File: src/rtl/ab_index_sequencer_if.sv
// Index-pair stream bus for the sequence-A/B symbol memories.
// Master drives valid and indices; slave returns ready.
interface ab_index_sequencer_if #(
    parameter int BitAddr = 8
);
    logic               out_valid;
    logic               out_ready;
    logic [BitAddr:0]   index_a;
    logic [BitAddr:0]   index_b;

    modport master (
        output out_valid,
        output index_a,
        output index_b,
        input  out_ready
    );

    modport slave (
        input  out_valid,
        input  index_a,
        input  index_b,
        output out_ready
    );
endinterface

File: src/rtl/ab_index_sequencer.sv
// Needleman-Wunsch A/B index sequencer: row-major fill scan and traceback walk.
// Optional macro TRACE_CHECK_EN: sticky err flag on illegal traceback moves.
module ab_index_sequencer #(
    parameter int N       = 128,
    parameter int M       = 128,
    parameter int BitAddr = $clog2(((N > M) ? N : M) + 1)
) (
    input  logic                        clk,
    input  logic                        rst,
    input  logic                        start_fill,
    input  logic                        start_trace,
    ab_index_sequencer_if.master        idx_bus,
    input  logic                        move_valid,
    input  logic [1:0]                  move,
    output logic                        busy,
    output logic                        fill_done,
    output logic                        trace_done,
    output logic                        err
);

    localparam int W = BitAddr + 1;
    localparam logic [BitAddr:0] LAST_A = W'(N);
    localparam logic [BitAddr:0] LAST_B = W'(M);
    localparam logic [BitAddr:0] ONE    = W'(1);
    localparam logic [BitAddr:0] ZERO   = '0;

    localparam logic [1:0] MV_DIAG = 2'b00;
    localparam logic [1:0] MV_UP   = 2'b01;
    localparam logic [1:0] MV_LEFT = 2'b10;

    typedef enum logic [1:0] {
        S_IDLE,
        S_FILL,
        S_FILL_DONE,
        S_TRACE
    } state_t;

    state_t           state;
    state_t           state_d;
    logic [BitAddr:0] idx_a;
    logic [BitAddr:0] idx_b;
    logic [BitAddr:0] idx_a_d;
    logic [BitAddr:0] idx_b_d;
    logic             valid_q;
    logic             valid_d;
    logic             fill_done_q;
    logic             trace_done_q;
    logic             trace_done_d;
    logic             beat;
    logic             move_fire;
    logic             move_ok;
    logic [BitAddr:0] mv_a;
    logic [BitAddr:0] mv_b;

`ifdef TRACE_CHECK_EN
    logic             err_q;
    logic             err_d;
`endif

    assign beat      = valid_q && idx_bus.out_ready;
    assign move_fire = beat && move_valid;

    // Decode a traceback move into its target indices and legality.
    always_comb begin
        move_ok = 1'b0;
        mv_a    = idx_a;
        mv_b    = idx_b;
        case (move)
            MV_DIAG: begin
                if (idx_a != ZERO && idx_b != ZERO) begin
                    move_ok = 1'b1;
                    mv_a    = idx_a - ONE;
                    mv_b    = idx_b - ONE;
                end
            end
            MV_UP: begin
                if (idx_a != ZERO) begin
                    move_ok = 1'b1;
                    mv_a    = idx_a - ONE;
                end
            end
            MV_LEFT: begin
                if (idx_b != ZERO) begin
                    move_ok = 1'b1;
                    mv_b    = idx_b - ONE;
                end
            end
            default: begin
                move_ok = 1'b0;
            end
        endcase
    end

    // Next-state and next-output logic for the sequencer FSM.
    always_comb begin
        state_d      = state;
        idx_a_d      = idx_a;
        idx_b_d      = idx_b;
        valid_d      = valid_q;
        trace_done_d = 1'b0;
`ifdef TRACE_CHECK_EN
        err_d        = err_q;
`endif
        case (state)
            S_IDLE, S_FILL_DONE: begin
                idx_a_d = ZERO;
                idx_b_d = ZERO;
                valid_d = 1'b0;
                if (start_fill) begin
                    state_d = S_FILL;
                    idx_a_d = ONE;
                    idx_b_d = ONE;
                    valid_d = 1'b1;
                end else if (start_trace) begin
                    state_d = S_TRACE;
                    idx_a_d = LAST_A;
                    idx_b_d = LAST_B;
                    valid_d = 1'b1;
                end
            end
            S_FILL: begin
                if (beat) begin
                    if (idx_b < LAST_B) begin
                        idx_b_d = idx_b + ONE;
                    end else if (idx_a < LAST_A) begin
                        idx_a_d = idx_a + ONE;
                        idx_b_d = ONE;
                    end else begin
                        state_d = S_FILL_DONE;
                        idx_a_d = ZERO;
                        idx_b_d = ZERO;
                        valid_d = 1'b0;
                    end
                end
            end
            S_TRACE: begin
                if (move_fire) begin
                    if (move_ok) begin
                        idx_a_d = mv_a;
                        idx_b_d = mv_b;
                        if (mv_a == ZERO && mv_b == ZERO) begin
                            state_d      = S_IDLE;
                            valid_d      = 1'b0;
                            trace_done_d = 1'b1;
                        end
                    end else begin
`ifdef TRACE_CHECK_EN
                        err_d = 1'b1;
`endif
                    end
                end
            end
            default: begin
                state_d = S_IDLE;
                idx_a_d = ZERO;
                idx_b_d = ZERO;
                valid_d = 1'b0;
            end
        endcase
    end

    // State and registered outputs; reset aborts any phase at once.
    always_ff @(posedge clk or negedge rst) begin
        if (!rst) begin
            state        <= S_IDLE;
            idx_a        <= ZERO;
            idx_b        <= ZERO;
            valid_q      <= 1'b0;
            fill_done_q  <= 1'b0;
            trace_done_q <= 1'b0;
        end else begin
            state        <= state_d;
            idx_a        <= idx_a_d;
            idx_b        <= idx_b_d;
            valid_q      <= valid_d;
            fill_done_q  <= (state_d == S_FILL_DONE);
            trace_done_q <= trace_done_d;
        end
    end

`ifdef TRACE_CHECK_EN
    // Sticky illegal-move flag, cleared only by reset.
    always_ff @(posedge clk or negedge rst) begin
        if (!rst) begin
            err_q <= 1'b0;
        end else begin
            err_q <= err_d;
        end
    end

    assign err = err_q;
`else
    assign err = 1'b0;
`endif

    assign idx_bus.out_valid = valid_q;
    assign idx_bus.index_a   = idx_a;
    assign idx_bus.index_b   = idx_b;
    assign busy              = (state == S_FILL) || (state == S_TRACE);
    assign fill_done         = fill_done_q;
    assign trace_done        = trace_done_q;

endmodule

File: src/flat_wrapper.sv
// flat-port wrapper written by rule: the top's interface ports become plain ports
module ab_index_sequencer_flat 
#(
    parameter int N       = 128,
    parameter int M       = 128,
    parameter int BitAddr = $clog2(((N > M) ? N : M) + 1)
)
  (clk, rst, start_fill, start_trace, move_valid, move, busy, fill_done, trace_done, err, idx_bus_out_valid, idx_bus_index_a, idx_bus_index_b, idx_bus_out_ready);
  ab_index_sequencer_if #(.BitAddr(BitAddr)) idx_bus_i ();
  input  logic clk;
  input  logic rst;
  input  logic start_fill;
  input  logic start_trace;
  input  logic move_valid;
  input  logic [1:0] move;
  output logic busy;
  output logic fill_done;
  output logic trace_done;
  output logic err;
  output wire logic [$bits(idx_bus_i.out_valid)-1:0] idx_bus_out_valid;
  output wire logic [$bits(idx_bus_i.index_a)-1:0] idx_bus_index_a;
  output wire logic [$bits(idx_bus_i.index_b)-1:0] idx_bus_index_b;
  input wire logic [$bits(idx_bus_i.out_ready)-1:0] idx_bus_out_ready;
  assign idx_bus_out_valid = idx_bus_i.out_valid;
  assign idx_bus_index_a = idx_bus_i.index_a;
  assign idx_bus_index_b = idx_bus_i.index_b;
  assign idx_bus_i.out_ready = idx_bus_out_ready;
  ab_index_sequencer #(.N(N), .M(M), .BitAddr(BitAddr)) u_core (.clk(clk), .rst(rst), .start_fill(start_fill), .start_trace(start_trace), .idx_bus(idx_bus_i), .move_valid(move_valid), .move(move), .busy(busy), .fill_done(fill_done), .trace_done(trace_done), .err(err));
endmodule
File: config.mk
export PLATFORM = asap7
export DESIGN_NAME = ab_index_sequencer_flat
export DESIGN_NICKNAME = d
export VERILOG_FILES = /design/src/rtl/ab_index_sequencer_if.sv /design/src/rtl/ab_index_sequencer.sv /design/src/flat_wrapper.sv
export SDC_FILE = /design/constraint.sdc
export NUM_CORES = 1
export LEC_CHECK = 0
export BUFFER_PORTS_ARGS = -buffer_cell BUFx4_ASAP7_75t_R
export CAP_MARGIN = 20
export CORE_AREA = 1.5 1.5 13 13.2
export CORNER = TC
export DETAILED_ROUTE_END_ITERATION = 8
export DIE_AREA = 0 0 14.5 14.7
export PLACE_DENSITY = 0.43
export SYNTH_ARGS = -nofsm -noshare
export SYNTH_HDL_FRONTEND = slang
export SYNTH_SLANG_ARGS = --single-unit
File: constraint.sdc
# times in ps, capacitances in fF
create_clock -name clk -period 400 [get_ports clk]
set_clock_uncertainty 10 [all_clocks]
set_input_delay 40 -clock clk [delete_from_list [all_inputs] [get_ports clk]]
set_output_delay 40 -clock clk [all_outputs]
set_load 2 [all_outputs]
* After elaboration in Yosys (flattened, before gate mapping)
Index checks and enable logic that the tools add are counted.
** Storage, ports and cells
- Flip-flop bits (word level) :: 23
- Input port bits :: 8
- Output and inout bits :: 23
** Cells by class
- Add/subtract/negate cells :: 4
- Order comparisons :: 2
- Equal/unequal tests :: 12
- Mux-type cells :: 46
- Reductions and logical operators :: 15
** Operators with widths (number)
- $mux W9 :: 14
- $pmux W9 S3 :: 2
- $pmux W9 S2 :: 2
- $add A9 B1 Y9 const B :: 2
- $logic_not A9 Y1 :: 2
- $lt A9 B8 Y1 const B :: 2
- $reduce_bool A9 Y1 :: 2
- $sub A9 B1 Y9 const B :: 2
- $mux W1 :: 16
- $mux W2 :: 8
- $eq A2 B2 Y1 const B :: 4
- $mux W8 :: 1
- $ne A2 B1 Y1 const B :: 4
- $pmux W1 S3 :: 2
- $pmux W2 S3 :: 1
- $reduce_and A6 Y1 :: 1
- $eq A2 B1 Y1 const B :: 2
- $logic_and A1 B1 Y1 :: 4
- $logic_not A2 Y1 :: 2
- $ne A2 B2 Y1 const B :: 2
- $reduce_and A4 Y1 :: 1
- $reduce_and A3 Y1 :: 1
- $reduce_or A2 Y1 :: 1
- $logic_or A1 B1 Y1 :: 1

* Depth between registers and ports, before layout
Gate-level depths: netlist (run 1).
- Depth in word-level cells :: 11
- Mapped depth :: 10

* Worst setup path after synthesis (run 1)
No wires, ideal clock.
- Kind :: flip-flop to flip-flop
- From :: register u_core.idx_a[3] (netlist: u_core.idx_bus.index_a[3])
- To :: register u_core.valid_q (netlist: u_core.idx_bus.out_valid)
- Setup time :: 8.7 ps
- Data arrival time :: 354.7 ps
- Required time :: 381.3 ps
- Path slack :: 26.6 ps
- Cell stages (with the launch flop) :: 9
- Buffers on the path :: 1
- Clock period less this slack :: 373.4 ps
- Cell sequence :: DFFASRHQNx1 AND5x2 BUFx3 NAND3x1 OA211x2 AOI22x1 OR5x1 OR5x1 AO32x1
** On the way
- Cells in the longest elaborated chain, start to end :: 8
** RTL lines
- from (decl) :: RTL line ab_index_sequencer.sv:40 : logic [BitAddr:0] idx_a;
- from (signal assigned) :: RTL line ab_index_sequencer.sv:173 : idx_a <= idx_a_d;
- parallel branches: the longest is 7 deep, another holds $sub A9 B1 Y9
- $reduce_and A6 Y1 (no line) *
- to (signal assigned) :: RTL line ab_index_sequencer.sv:175 : valid_q <= valid_d;
- to (decl) :: RTL line ab_index_sequencer.sv:44 : logic valid_q;
Mark *: on every way between the ends.
A chain may end at the register's enable or synchronous reset.

* Worst setup path after layout (run 1)
- From :: register u_core.idx_b[2] (netlist: u_core.idx_bus.index_b[2])
- To :: register u_core.valid_q (netlist: u_core.idx_bus.out_valid)
** On the way
- Cells in the longest elaborated chain, start to end :: 8
** RTL lines
- from (decl) :: RTL line ab_index_sequencer.sv:41 : logic [BitAddr:0] idx_b;
- from (signal assigned) :: RTL line ab_index_sequencer.sv:174 : idx_b <= idx_b_d;
- parallel branches: the longest is 7 deep, another holds $sub A9 B1 Y9
- $reduce_and A6 Y1 (no line) *
Marked as above.

==> results.py, run 1 <==
metrics = {
    "finish": {
        "final_cell_area_um2": 42.4,
        "syn_to_final_growth_pct": 22.7,
        "diodes": 0,
        "drive_above_1_share_pct": 35.2,
        "nets": 361,
        "instances_no_fill": 436,
        "n_fill_cell": 676,
    },
    "logic_synthesis": {
        "synth-seq-cells": 23,
        "ys.warnings.count": 1,
        "yosysUniqueCellTypes": 41,
        "synth_top_area_share_pct": 25.3,
        "yosysSeqAreaShare_pct": 25.3,
        "avgSynthCellArea_um2": 0.120,
        "synth_area_leader_cell": "DFFASRHQNx1",
        "syn_inst": 287,
        "synth_area_leaders": "DFFASRHQNx1 25%, AO21x1 6.1%, AO32x1 5.1%",
        "syn_area_um2": 34.5,
    },
    "route": {
        "vias_per_cell": 7.20,
        "dr_wl_m3_um": 525,
        "antenna_left": 0,
        "wl_mm": 1.03,
        "wl_m4_um": 77,
        "drcViolationCount": 0,
        "drtPass1Iterations": 4,
        "first_iter_violations": 92,
        "vias": 3141,
        "wire_per_inst_um": 2.37,
        "wl_m2_um": 406,
    },
    "global_routing": {
        "grt_pass1_wl_mm": 1.55,
        "use_m2_pct": 13.0,
        "gr-usage-m3_pct": 12.3,
        "grt_start_max_net_pins": 24,
        "track_usage_pct": 5.81,
        "grt_pass1_vias": 2814,
        "grt_use_m4_pct": 1.57,
        "busiest_layer": "M2",
        "grt-ovfl-total": 0,
    },
    "power_and_ir_drop": {
        "p_per_area_mw_per_mm2": 2520,
        "comb_power_share_pct": 14.6,
        "seqPwrFrac_pct": 40.2,
        "internal_power_mw": 0.0726,
        "peakVddDrop_mv": 1.07,
        "power_leakage_nw": 41.0,
        "swShare_pct": 31.8,
        "power.share.clock_pct": 45.1,
        "switchingPower_mw": 0.0339,
    },
    "die": {
        "rows": 42,
        "core_area_um2": 130,
        "fp.dieW_um": 14.5,
        "die_y_um": 14.7,
        "start_util_pct": 26.6,
        "ios": 31,
        "fp.dieArea_um2": 213,
    },
    "outcome": {
        "status": "finished clean",
    },
    "sta": {
        "grt_setup_unrepaired": "false",
        "fin_setup_tns_ps": 0,
        "finalMaxSlewViolations": 0,
        "setup_slack_ps": 9.48,
        "slew-limit-headroom_pct": 67.1,
        "layout_min_cycle_time_ps": 391,
        "max_freq_mhz": 2560,
        "setup_viol": 0,
        "hold_violations": 0,
        "worst_slew_pin_slew_ps": 105,
        "finalCritPeriodShare_pct": 97.6,
    },
    "clock_tree": {
        "cts_tree": "built",
        "clk_latency_ps": 56,
        "cts_htree_levels": 1,
        "cts.clk_slew.worst_paths_ps": 28,
        "cts-root-buf": "BUFx4",
        "ctsLongestPathBuffers": 2,
        "numCtsBuffers": 3,
        "clock-sinks": 23,
    },
    "run": {
        "maxCapViolCount": 0,
    },
    "worst_setup_path": {
        "worstSetupPathType": "flop to flop",
        "cp.arrival_ps": 435,
        "endpoint_kind": "flop",
        "start_kind": "flop",
        "crit_fanout": 6,
        "critical_path_required_ps": 445,
    },
    "place": {
        "dpl.hpwl_um": 810,
        "placed_cell_area_um2": 41.6,
        "post-place-ws_ps": 7.65,
        "post-place-cells": 429,
        "io_buffers": 29,
        "gp_congestion": 0.550,
    },
    "worst_hold_path": {
        "hold_path.class": "input port to flop",
    },
}
## final timing paths
| kind | end | cells past startpoint | slack [ps] | start |
|---|---|---|---|---|
| worst max register to register | u_core.idx_bus.out_valid | 8 | 9 | u_core.idx_bus.index_b[2] |
| max in group asynchronous | u_core.idx_bus.index_a[5] | 3 | 330 | rst |
| worst max-delay path | u_core.idx_bus.out_valid | 8 | 9 | u_core.idx_bus.index_b[2] |
| worst min-delay path | u_core.idx_bus.index_b[0] | 3 | 8 | start_fill |
| min in group asynchronous | u_core.idx_bus.index_b[4] | 3 | 21 | rst |
| worst min register to register | u_core.idx_bus.index_a[7] | 2 | 64 | u_core.idx_bus.index_a[7] |
## logic make-up (layout without fill, tap and decap cells)
group                  count (synthesis)  after routing  share of synthesized area, %
AND/OR/NAND/NOR                      104            104                          29.8
AO/OA/AOI/OAI                         93             93                          32.9
buffers and inverters                 63            106                          10.9
flip-flops                            23             23                          25.3
other                                  2             24                         0.253
XOR/XNOR                               2              2                         0.929
## state kept, by name (all words and copies together) (netlist names)
name                      flops
u_core.idx_bus.out_valid      1
u_core.idx_bus.index_b        9
u_core.trace_done             1
u_core.idx_bus.index_a        9
u_core.fill_done              1
u_core.state                  2
## synth_stat cells
cell,count
NOR2x1,10
TIEHIx1,1
AO33x2,2
AOI21x1,3
AND4x1,12
OR5x1,3
AND3x2,1
AND3x1,11
OA211x2,8
BUFx3,8
AOI211x1,5
NOR3x1,1
XNOR2x2,2
OR3x1,16
AND2x2,14
OR3x2,1
AND5x1,1
AO32x1,15
OA21x2,9
INVx1,38
OAI22x1,3
DFFASRHQNx1,23
AO211x2,2
OA22x2,1
BUFx2,14
AO22x1,8
AO21x1,24
OA31x2,3
BUFx4f,2
OR2x2,7
AND5x2,1
OA33x2,2
BUFx6f,1
NAND3x1,4
AND3x4,1
AOI22x1,3
OAI21x1,3
TIELOx1,1
OR4x1,12
NAND2x1,9
AO221x1,2
## power groups by stage
stage / sequential, mW / clock, mW / combinational [mW]
after floorplan: 0.0442 / 0 / 0.00973
after global placement: 0.0443 / 0 / 0.0153
after detailed placement: 0.0443 / 0 / 0.0152
after CTS: 0.0428 / 0.0490 / 0.0156
after global routing: 0.0428 / 0.0511 / 0.0165
final: 0.0428 / 0.0481 / 0.0156
## placed cells by master (no fill, tap or decap), types with 3 or more instances in the layout
cell type    count
INVx1           38
BUFx3           33
BUFx4           32
AO21x1          24
DFFASRHQNx1     23
TIEHIx1         23
OR3x1           16
AO32x1          15
AND2x2          14
OR4x1           12
AND3x1          11
AND4x1          10
NOR2x1          10
NAND2x1          9
OA21x2           9
AO22x1           8
OA211x2          8
OR2x2            7
AOI211x1         5
NAND3x1          4
AOI21x1          3
OR5x1            3
OA31x2           3
AOI22x1          3
OAI21x1          3
OAI22x1          3
## per-layer routing
layer  share of wire (%)  up-vias
M5                   2.4        0
M7                     0        -
M2                    39     1771
M6                     0        0
M1                     -     1171
M4                   7.4       26
M3                    51      173
## critical path: stages (launching register included)
cell,delay (ps)
DFFASRHQNx1,83
AND4x1,53
BUFx3,31
NAND2x1,14
OA31x2,29
AO221x1,31
OR5x1,50
OR5x1,52
AO32x1,35
## timing repair
| item | 4_1_cts | 5_1_grt |
|---|---|---|
| hold endpoints to repair | 23 | 0 |
| resized for setup | 0 | 2 |
| setup buffers | 0 | 1 |
| setup endpoints to repair | 0 | 1 |
| hold buffers | 2 | 0 |
## area by class of cell
class / count / area (µm²) / area share, %
multi-input cells: 199 / 22.0 / 51.9
flip-flops and latches: 23 / 8.72 / 20.6
repair buffers: 64 / 5.99 / 14.1
well taps: 84 / 2.45 / 5.78
inverters: 38 / 1.66 / 3.92
tie cells: 24 / 1.05 / 2.48
clock buffers: 4 / 0.510 / 1.20
## per-stage QoR
| stage | hold slack, ps | util, % | total power [mW] |
|---|---|---|---|
| final | 8.41 | 32.6 | 0.107 |
| after global routing | 7.97 | 32.6 | 0.110 |
| after detailed placement | 43.7 | 32.0 | 0.0596 |
| after global placement | 44.1 | 32.0 | 0.0596 |
| after CTS | 7.66 | 32.5 | 0.107 |
| after floorplan | 8.84 | - | 0.0539 |
No activity file was read; power rests on OpenSTA's default activity.
==> run 2, diff against run 1 <==
--- a/config.mk
+++ b/config.mk
@@ -12,6 +12,7 @@
 export DETAILED_ROUTE_END_ITERATION = 8
 export DIE_AREA = 0 0 14.5 14.7
 export PLACE_DENSITY = 0.43
+export RECOVER_POWER = 100
 export SYNTH_ARGS = -nofsm -noshare
 export SYNTH_HDL_FRONTEND = slang
 export SYNTH_SLANG_ARGS = --single-unit
==> run 2 against run 1 <==
Effect of this change: sequential share of layout area up 0.13 points; global-route usage unchanged; worst hold slack worse by 0.62 ps; setup slack better by 0.49 ps; cell count unchanged; first-iteration DRC count up 23%; critical path type unchanged; sequential power about the same; final area down 0.62%; combinational power about the same; critical endpoint unchanged.
==> results.py, run 2 (synthesis gave the netlist of run 1 again) <==
metrics = {
    "outcome": {
        "status": "finished clean",
    },
    "route": {
        "vias": 3168,
        "vias_per_cell": 7.27,
        "wire_per_inst_um": 2.38,
        "drcViolationCount": 0,
        "first_iter_violations": 113,
        "wl_mm": 1.04,
        "drtPass1Iterations": 4,
        "antenna_left": 0,
    },
    "die": {
        "fp.dieW_um": 14.5,
        "fp.dieArea_um2": 213,
        "start_util_pct": 26.6,
        "core_area_um2": 130,
        "die_y_um": 14.7,
        "rows": 42,
        "ios": 31,
    },
    "worst_setup_path": {
        "endpoint_kind": "flop",
        "reg2reg_slack_ps": 10,
        "path_buf_inv": 1,
        "start_kind": "flop",
        "cp_slowest_cell": "DFFASRHQNx1",
        "rr_startpoint": "u_core.idx_bus.index_b[2]",
        "cp.arrival_ps": 435,
        "worst_path_dominant_cell_family": "simple AND/OR/NAND/NOR gates",
        "reg2reg_to": "u_core.idx_bus.out_valid",
        "cp_cell_sequence": "AND4x1, BUFx3, NAND2x1, OA31x2, AO221x1, OR5x1, OR5x1, AO32x1",
        "worstSetupPathType": "flop to flop",
        "crit_fanout": 6,
        "critical_path.most_common_cell": "OR5x1",
        "cpPeakStageDelay_ps": 82,
        "critical_path_required_ps": 445,
        "r2r_cells": 8,
    },
    "global_routing": {
        "grt_start_max_net_pins": 24,
        "track_usage_pct": 5.81,
        "grt_pass1_vias": 2814,
        "grt-ovfl-total": 0,
        "grt_pass1_wl_mm": 1.55,
    },
    "clock_tree": {
        "cts-root-buf": "BUFx4",
        "cts_tree": "built",
        "cts.clk_slew.worst_paths_ps": 29,
        "clock-sinks": 23,
        "clk_latency_ps": 57,
        "numCtsBuffers": 3,
        "cts_htree_levels": 1,
        "ctsLongestPathBuffers": 2,
    },
    "power_and_ir_drop": {
        "power_leakage_nw": 39.7,
        "peakVddDrop_mv": 1.07,
        "p_per_area_mw_per_mm2": 2530,
    },
    "finish": {
        "final_cell_mix": "38 x INVx1, 32 x BUFx4, 24 x AO21x1",
        "nets": 361,
        "drive_above_1_share_pct": 35.2,
        "syn_to_final_growth_pct": 22.0,
        "post-route-util_pct": 32.4,
        "diodes": 0,
        "final_cell_area_um2": 42.1,
        "final_common_cell": "INVx1",
    },
    "sta": {
        "slew-limit-headroom_pct": 66.8,
        "hold_violations": 0,
        "grt_setup_unrepaired": "false",
        "fin_setup_tns_ps": 0,
        "max_freq_mhz": 2560,
        "finalMaxSlewViolations": 0,
        "layout_min_cycle_time_ps": 390,
        "finalCritPeriodShare_pct": 97.5,
        "setup_slack_ps": 9.97,
        "worst_slew_pin_slew_ps": 106,
        "setup_viol": 0,
    },
    "worst_hold_path": {
        "holdPathEnd": "u_core.idx_bus.index_b[0]",
        "hold_path.class": "input port to flop",
        "whs_path_depth": 3,
        "hp-start": "start_fill",
    },
    "run": {
        "maxCapViolCount": 0,
    },
    "place": {
        "placed_cell_area_um2": 41.6,
        "io_buffers": 29,
        "gp_congestion": 0.550,
        "post-place-ws_ps": 7.65,
        "dpl.hpwl_um": 810,
    },
}
==> run 2: changes by cell type in the layout (fill, tap and decap cells not counted) <==
cell,previous run,this run
BUFx3,33,15
BUFx2,2,20
==> run 2: per-layer routing <==
metal  routed length, µm  GRT usage [%]  part of all wire (%)  up-vias
M1                     -              -                     -     1171
M2                   404           13.0                    39     1765
M3                   528           12.3                    51      202
M4                    77           1.57                   7.4       30
M5                    26           1.07                   2.5        0
M6                     0              0                     0        0
M7                     0              0                     0        -
==> run 2: how the worst max path moves through the flow <==
| stage | startpoint | end | slack [ps] | depth (start not counted) |
|---|---|---|---|---|
| after CTS | u_core.idx_bus.index_b[2] | u_core.idx_bus.out_valid | 7 | 7 |
| final | u_core.idx_bus.index_b[2] | u_core.idx_bus.out_valid | 10 | 8 |
| after floorplan | u_core.idx_bus.index_a[3] | u_core.idx_bus.out_valid | 27 | 8 |
| after global routing | u_core.idx_bus.index_b[2] | u_core.idx_bus.out_valid | 2 | 8 |
| after detailed placement | u_core.idx_bus.index_b[2] | u_core.idx_bus.out_valid | 8 | 7 |
| after global placement | u_core.idx_bus.index_b[2] | u_core.idx_bus.out_valid | 6 | 7 |
==> run 2: stage by stage <==
| stage | instances | power [mW] | hold WS, ps |
|---|---|---|---|
| 2_1_floorplan | 309 | 0.0539 | 8.84 |
| 3_3_place_gp | 429 | 0.0596 | 44.1 |
| 3_5_place_dp | 429 | 0.0596 | 43.7 |
| 4_1_cts | 435 | 0.107 | 7.66 |
| 5_1_grt | 436 | 0.110 | 7.97 |
| 6_report | 436 | 0.106 | 7.80 |
==> run 2: worst reg2reg max path, stage delays in order (launching register included) <==
cell         delay (ps)
DFFASRHQNx1          82
AND4x1               53
BUFx3                32
NAND2x1              14
OA31x2               29
AO221x1              31
OR5x1                51
OR5x1                52
AO32x1               35
==> run 2: timing repair <==
item                       in CTS  in global routing
hold buffers                    2                  0
setup endpoints to repair       0                  1
hold endpoints to repair       23                  0
setup buffers                   0                  1
gates resized for setup         0                  2
==> run 2: area by class of cell <==
cell class / instances / area [µm²]
multi-input combinational: 199 / 22.0
timing repair buffer: 64 / 5.73
clock buffer: 4 / 0.510
fill: 684 / 87.7
inverter: 38 / 1.66
tap: 84 / 2.45
tie: 24 / 1.05
sequential: 23 / 8.72
==> run 2: where the power goes <==
group          total (mW)  switching [mW]  internal [mW]
clock              0.0480          0.0238         0.0241
combinational      0.0155         0.00975        0.00576
sequential         0.0428        0.000199         0.0426
total               0.106          0.0338         0.0725
==> run 3, diff against run 2 <==
--- a/config.mk
+++ b/config.mk
@@ -9,6 +9,7 @@
 export CAP_MARGIN = 20
 export CORE_AREA = 1.5 1.5 13 13.2
 export CORNER = TC
+export CTS_BUF_LIST = BUFx4_ASAP7_75t_R
 export DETAILED_ROUTE_END_ITERATION = 8
 export DIE_AREA = 0 0 14.5 14.7
 export PLACE_DENSITY = 0.43
==> constraint.sdc (replaced) <==
# times in ps, capacitances in fF
create_clock -name clk -period 400 [get_ports clk]
set_clock_uncertainty 10 [all_clocks]
set_input_delay 40 -clock clk [delete_from_list [all_inputs] [get_ports clk]]
set_output_delay 40 -clock clk [all_outputs]
set_load 1 [all_outputs]
==> run 3 against run 2 <==
Effect of this change: core utilization shrank 0.10 points; clock-buffer cell count decreased by 1; power is 9.1% lower; highest routed layer unchanged; maximum frequency is 0.36% lower; worst hold slack improved by 0.37 ps; sequential cell count is the same; register-to-register slack barely moved; clock power down 20%; critical path type unchanged; via count is 2.4% lower; wire length grew 0.19%; global-route usage about the same.
==> results.py, run 3 (synthesis gave the netlist of run 1 again) <==
metrics = {
    "finish": {
        "final_cell_mix": "38 x INVx1, 32 x BUFx4, 24 x AO21x1",
        "post-route-util_pct": 32.3,
        "final_common_cell": "INVx1",
        "nets": 361,
        "instances_no_fill": 436,
        "diodes": 0,
        "drive_above_1_share_pct": 35.2,
        "syn_to_final_growth_pct": 21.6,
    },
    "die": {
        "rows": 42,
        "ios": 31,
        "start_util_pct": 26.6,
        "fp.dieArea_um2": 213,
        "die_y_um": 14.7,
        "fp.dieW_um": 14.5,
        "core_area_um2": 130,
    },
    "worst_setup_path": {
        "start_kind": "flop",
        "cp_cell_sequence": "AND4x1, AND4x2, OR4x1, AOI22x1, OR5x1, OR5x1, AO32x1",
        "endpoint_kind": "flop",
        "cpPeakStageDelay_ps": 83,
        "worstSetupPathType": "flop to flop",
        "critical_path_required_ps": 445,
        "worst_path_dominant_cell_family": "simple AND/OR/NAND/NOR gates",
        "cp.arrival_ps": 437,
        "crit_fanout": 6,
        "path_buf_inv": 0,
        "critical_path.most_common_cell": "OR5x1",
        "cp_slowest_cell": "DFFASRHQNx1",
    },
    "place": {
        "post-place-cells": 429,
        "post-place-ws_ps": 7.65,
        "io_buffers": 29,
        "dpl.hpwl_um": 810,
        "gp_congestion": 0.550,
    },
    "global_routing": {
        "track_usage_pct": 5.82,
        "grt_pass1_vias": 2828,
        "grt_start_max_net_pins": 24,
        "grt_pass1_wl_mm": 1.55,
        "grt-ovfl-total": 0,
    },
    "sta": {
        "setup_slack_ps": 8.55,
        "setup_viol": 0,
        "worst_slew_pin_slew_ps": 107,
        "finalMaxSlewViolations": 0,
        "whs_ps": 8.17,
        "finalCritPeriodShare_pct": 97.9,
        "fin_setup_tns_ps": 0,
        "hold_violations": 0,
        "slew-limit-headroom_pct": 66.7,
        "layout_min_cycle_time_ps": 391,
        "grt_setup_unrepaired": "false",
        "max_freq_mhz": 2550,
    },
    "outcome": {
        "status": "finished clean",
    },
    "route": {
        "wl_m4_um": 70,
        "antenna_left": 0,
        "dr_wl_m3_um": 530,
        "vias": 3091,
        "wire_per_inst_um": 2.38,
        "wl_mm": 1.04,
        "drtPass1Iterations": 3,
        "wl_m2_um": 412,
        "vias_per_cell": 7.09,
        "first_iter_violations": 87,
        "drcViolationCount": 0,
    },
    "clock_tree": {
        "cts_htree_levels": 1,
        "clock-sinks": 23,
        "cts.clk_slew.worst_paths_ps": 29,
        "clk_latency_ps": 56,
        "ctsLongestPathBuffers": 2,
        "cts_tree": "built",
        "numCtsBuffers": 3,
        "cts-root-buf": "BUFx4",
    },
    "power_and_ir_drop": {
        "peakVddDrop_mv": 0.969,
        "power_leakage_nw": 39.6,
        "p_per_area_mw_per_mm2": 2300,
    },
    "worst_hold_path": {
        "hold_path.class": "input port to flop",
    },
    "run": {
        "maxCapViolCount": 0,
    },
}
==> run 3: cell count changes in the layout (fill, tap and decap cells not counted) <==
cell | previous run | this run
BUFx10 | 1 | 0
BUFx2 | 20 | 19
BUFx3 | 15 | 16
INVx2 | 0 | 1
==> run 3: through the flow <==
stage	area [µm²]	total power, mW
4_1_cts	42.1	0.0977
3_3_place_gp	41.6	0.0595
6_report	42.0	0.0966
2_1_floorplan	35.5	0.0538
5_1_grt	42.0	0.101
3_5_place_dp	41.6	0.0594
==> run 3: tightest hold or removal path, stage by stage <==
cell and delay (ps):
BUFx4 26, AOI211x1 16, OAI22x1 9
==> run 3: worst paths after layout <==
kind                                           start                         to  slack [ps]  cells past startpoint
setup / recovery           u_core.idx_bus.index_b[2]   u_core.idx_bus.out_valid           9                      7
hold / removal                            start_fill  u_core.idx_bus.index_b[0]           8                      3
setup reg to reg           u_core.idx_bus.index_b[2]   u_core.idx_bus.out_valid           9                      7
hold reg to reg            u_core.idx_bus.index_a[7]  u_core.idx_bus.index_a[7]          67                      2
max in group asynchronous                        rst  u_core.idx_bus.index_a[5]         330                      3
min in group asynchronous                        rst  u_core.idx_bus.index_b[4]          21                      3
==> run 3: final cells by class <==
type / count / area, µm²
fill: 683 / 87.9
multi-input combinational: 199 / 22.0
sequential: 23 / 8.72
timing repair buffer: 64 / 5.74
tap: 84 / 2.45
inverter: 38 / 1.66
tie: 24 / 1.05
clock buffer: 3 / 0.306
clock inverter: 1 / 0.0583
==> run 3: power breakdown <==
group	leakage [nW]	internal, mW	switching [mW]	total [mW]
clock network	0.409	0.0144	0.0240	0.0384
logic	35.5	0.00576	0.00961	0.0154
registers	3.66	0.0426	0.000209	0.0428
total	39.6	0.0628	0.0338	0.0966
==> run 3: metal layers <==
metal	share of wire (%)	global-route usage (%)	vias up
M1	-	-	1171
M2	40	12.9	1735
M3	51	12.4	159
M4	6.7	1.57	26
M5	2.4	1.13	0
M6	0	0	0
M7	0	0	-
==> run 3: repair_timing <==
item,4_1_cts,5_1_grt
resized for setup,0,2
endpoints found under the setup margin,0,1
setup buffers,0,1
hold endpoints to repair,23,0
hold buffers,2,0
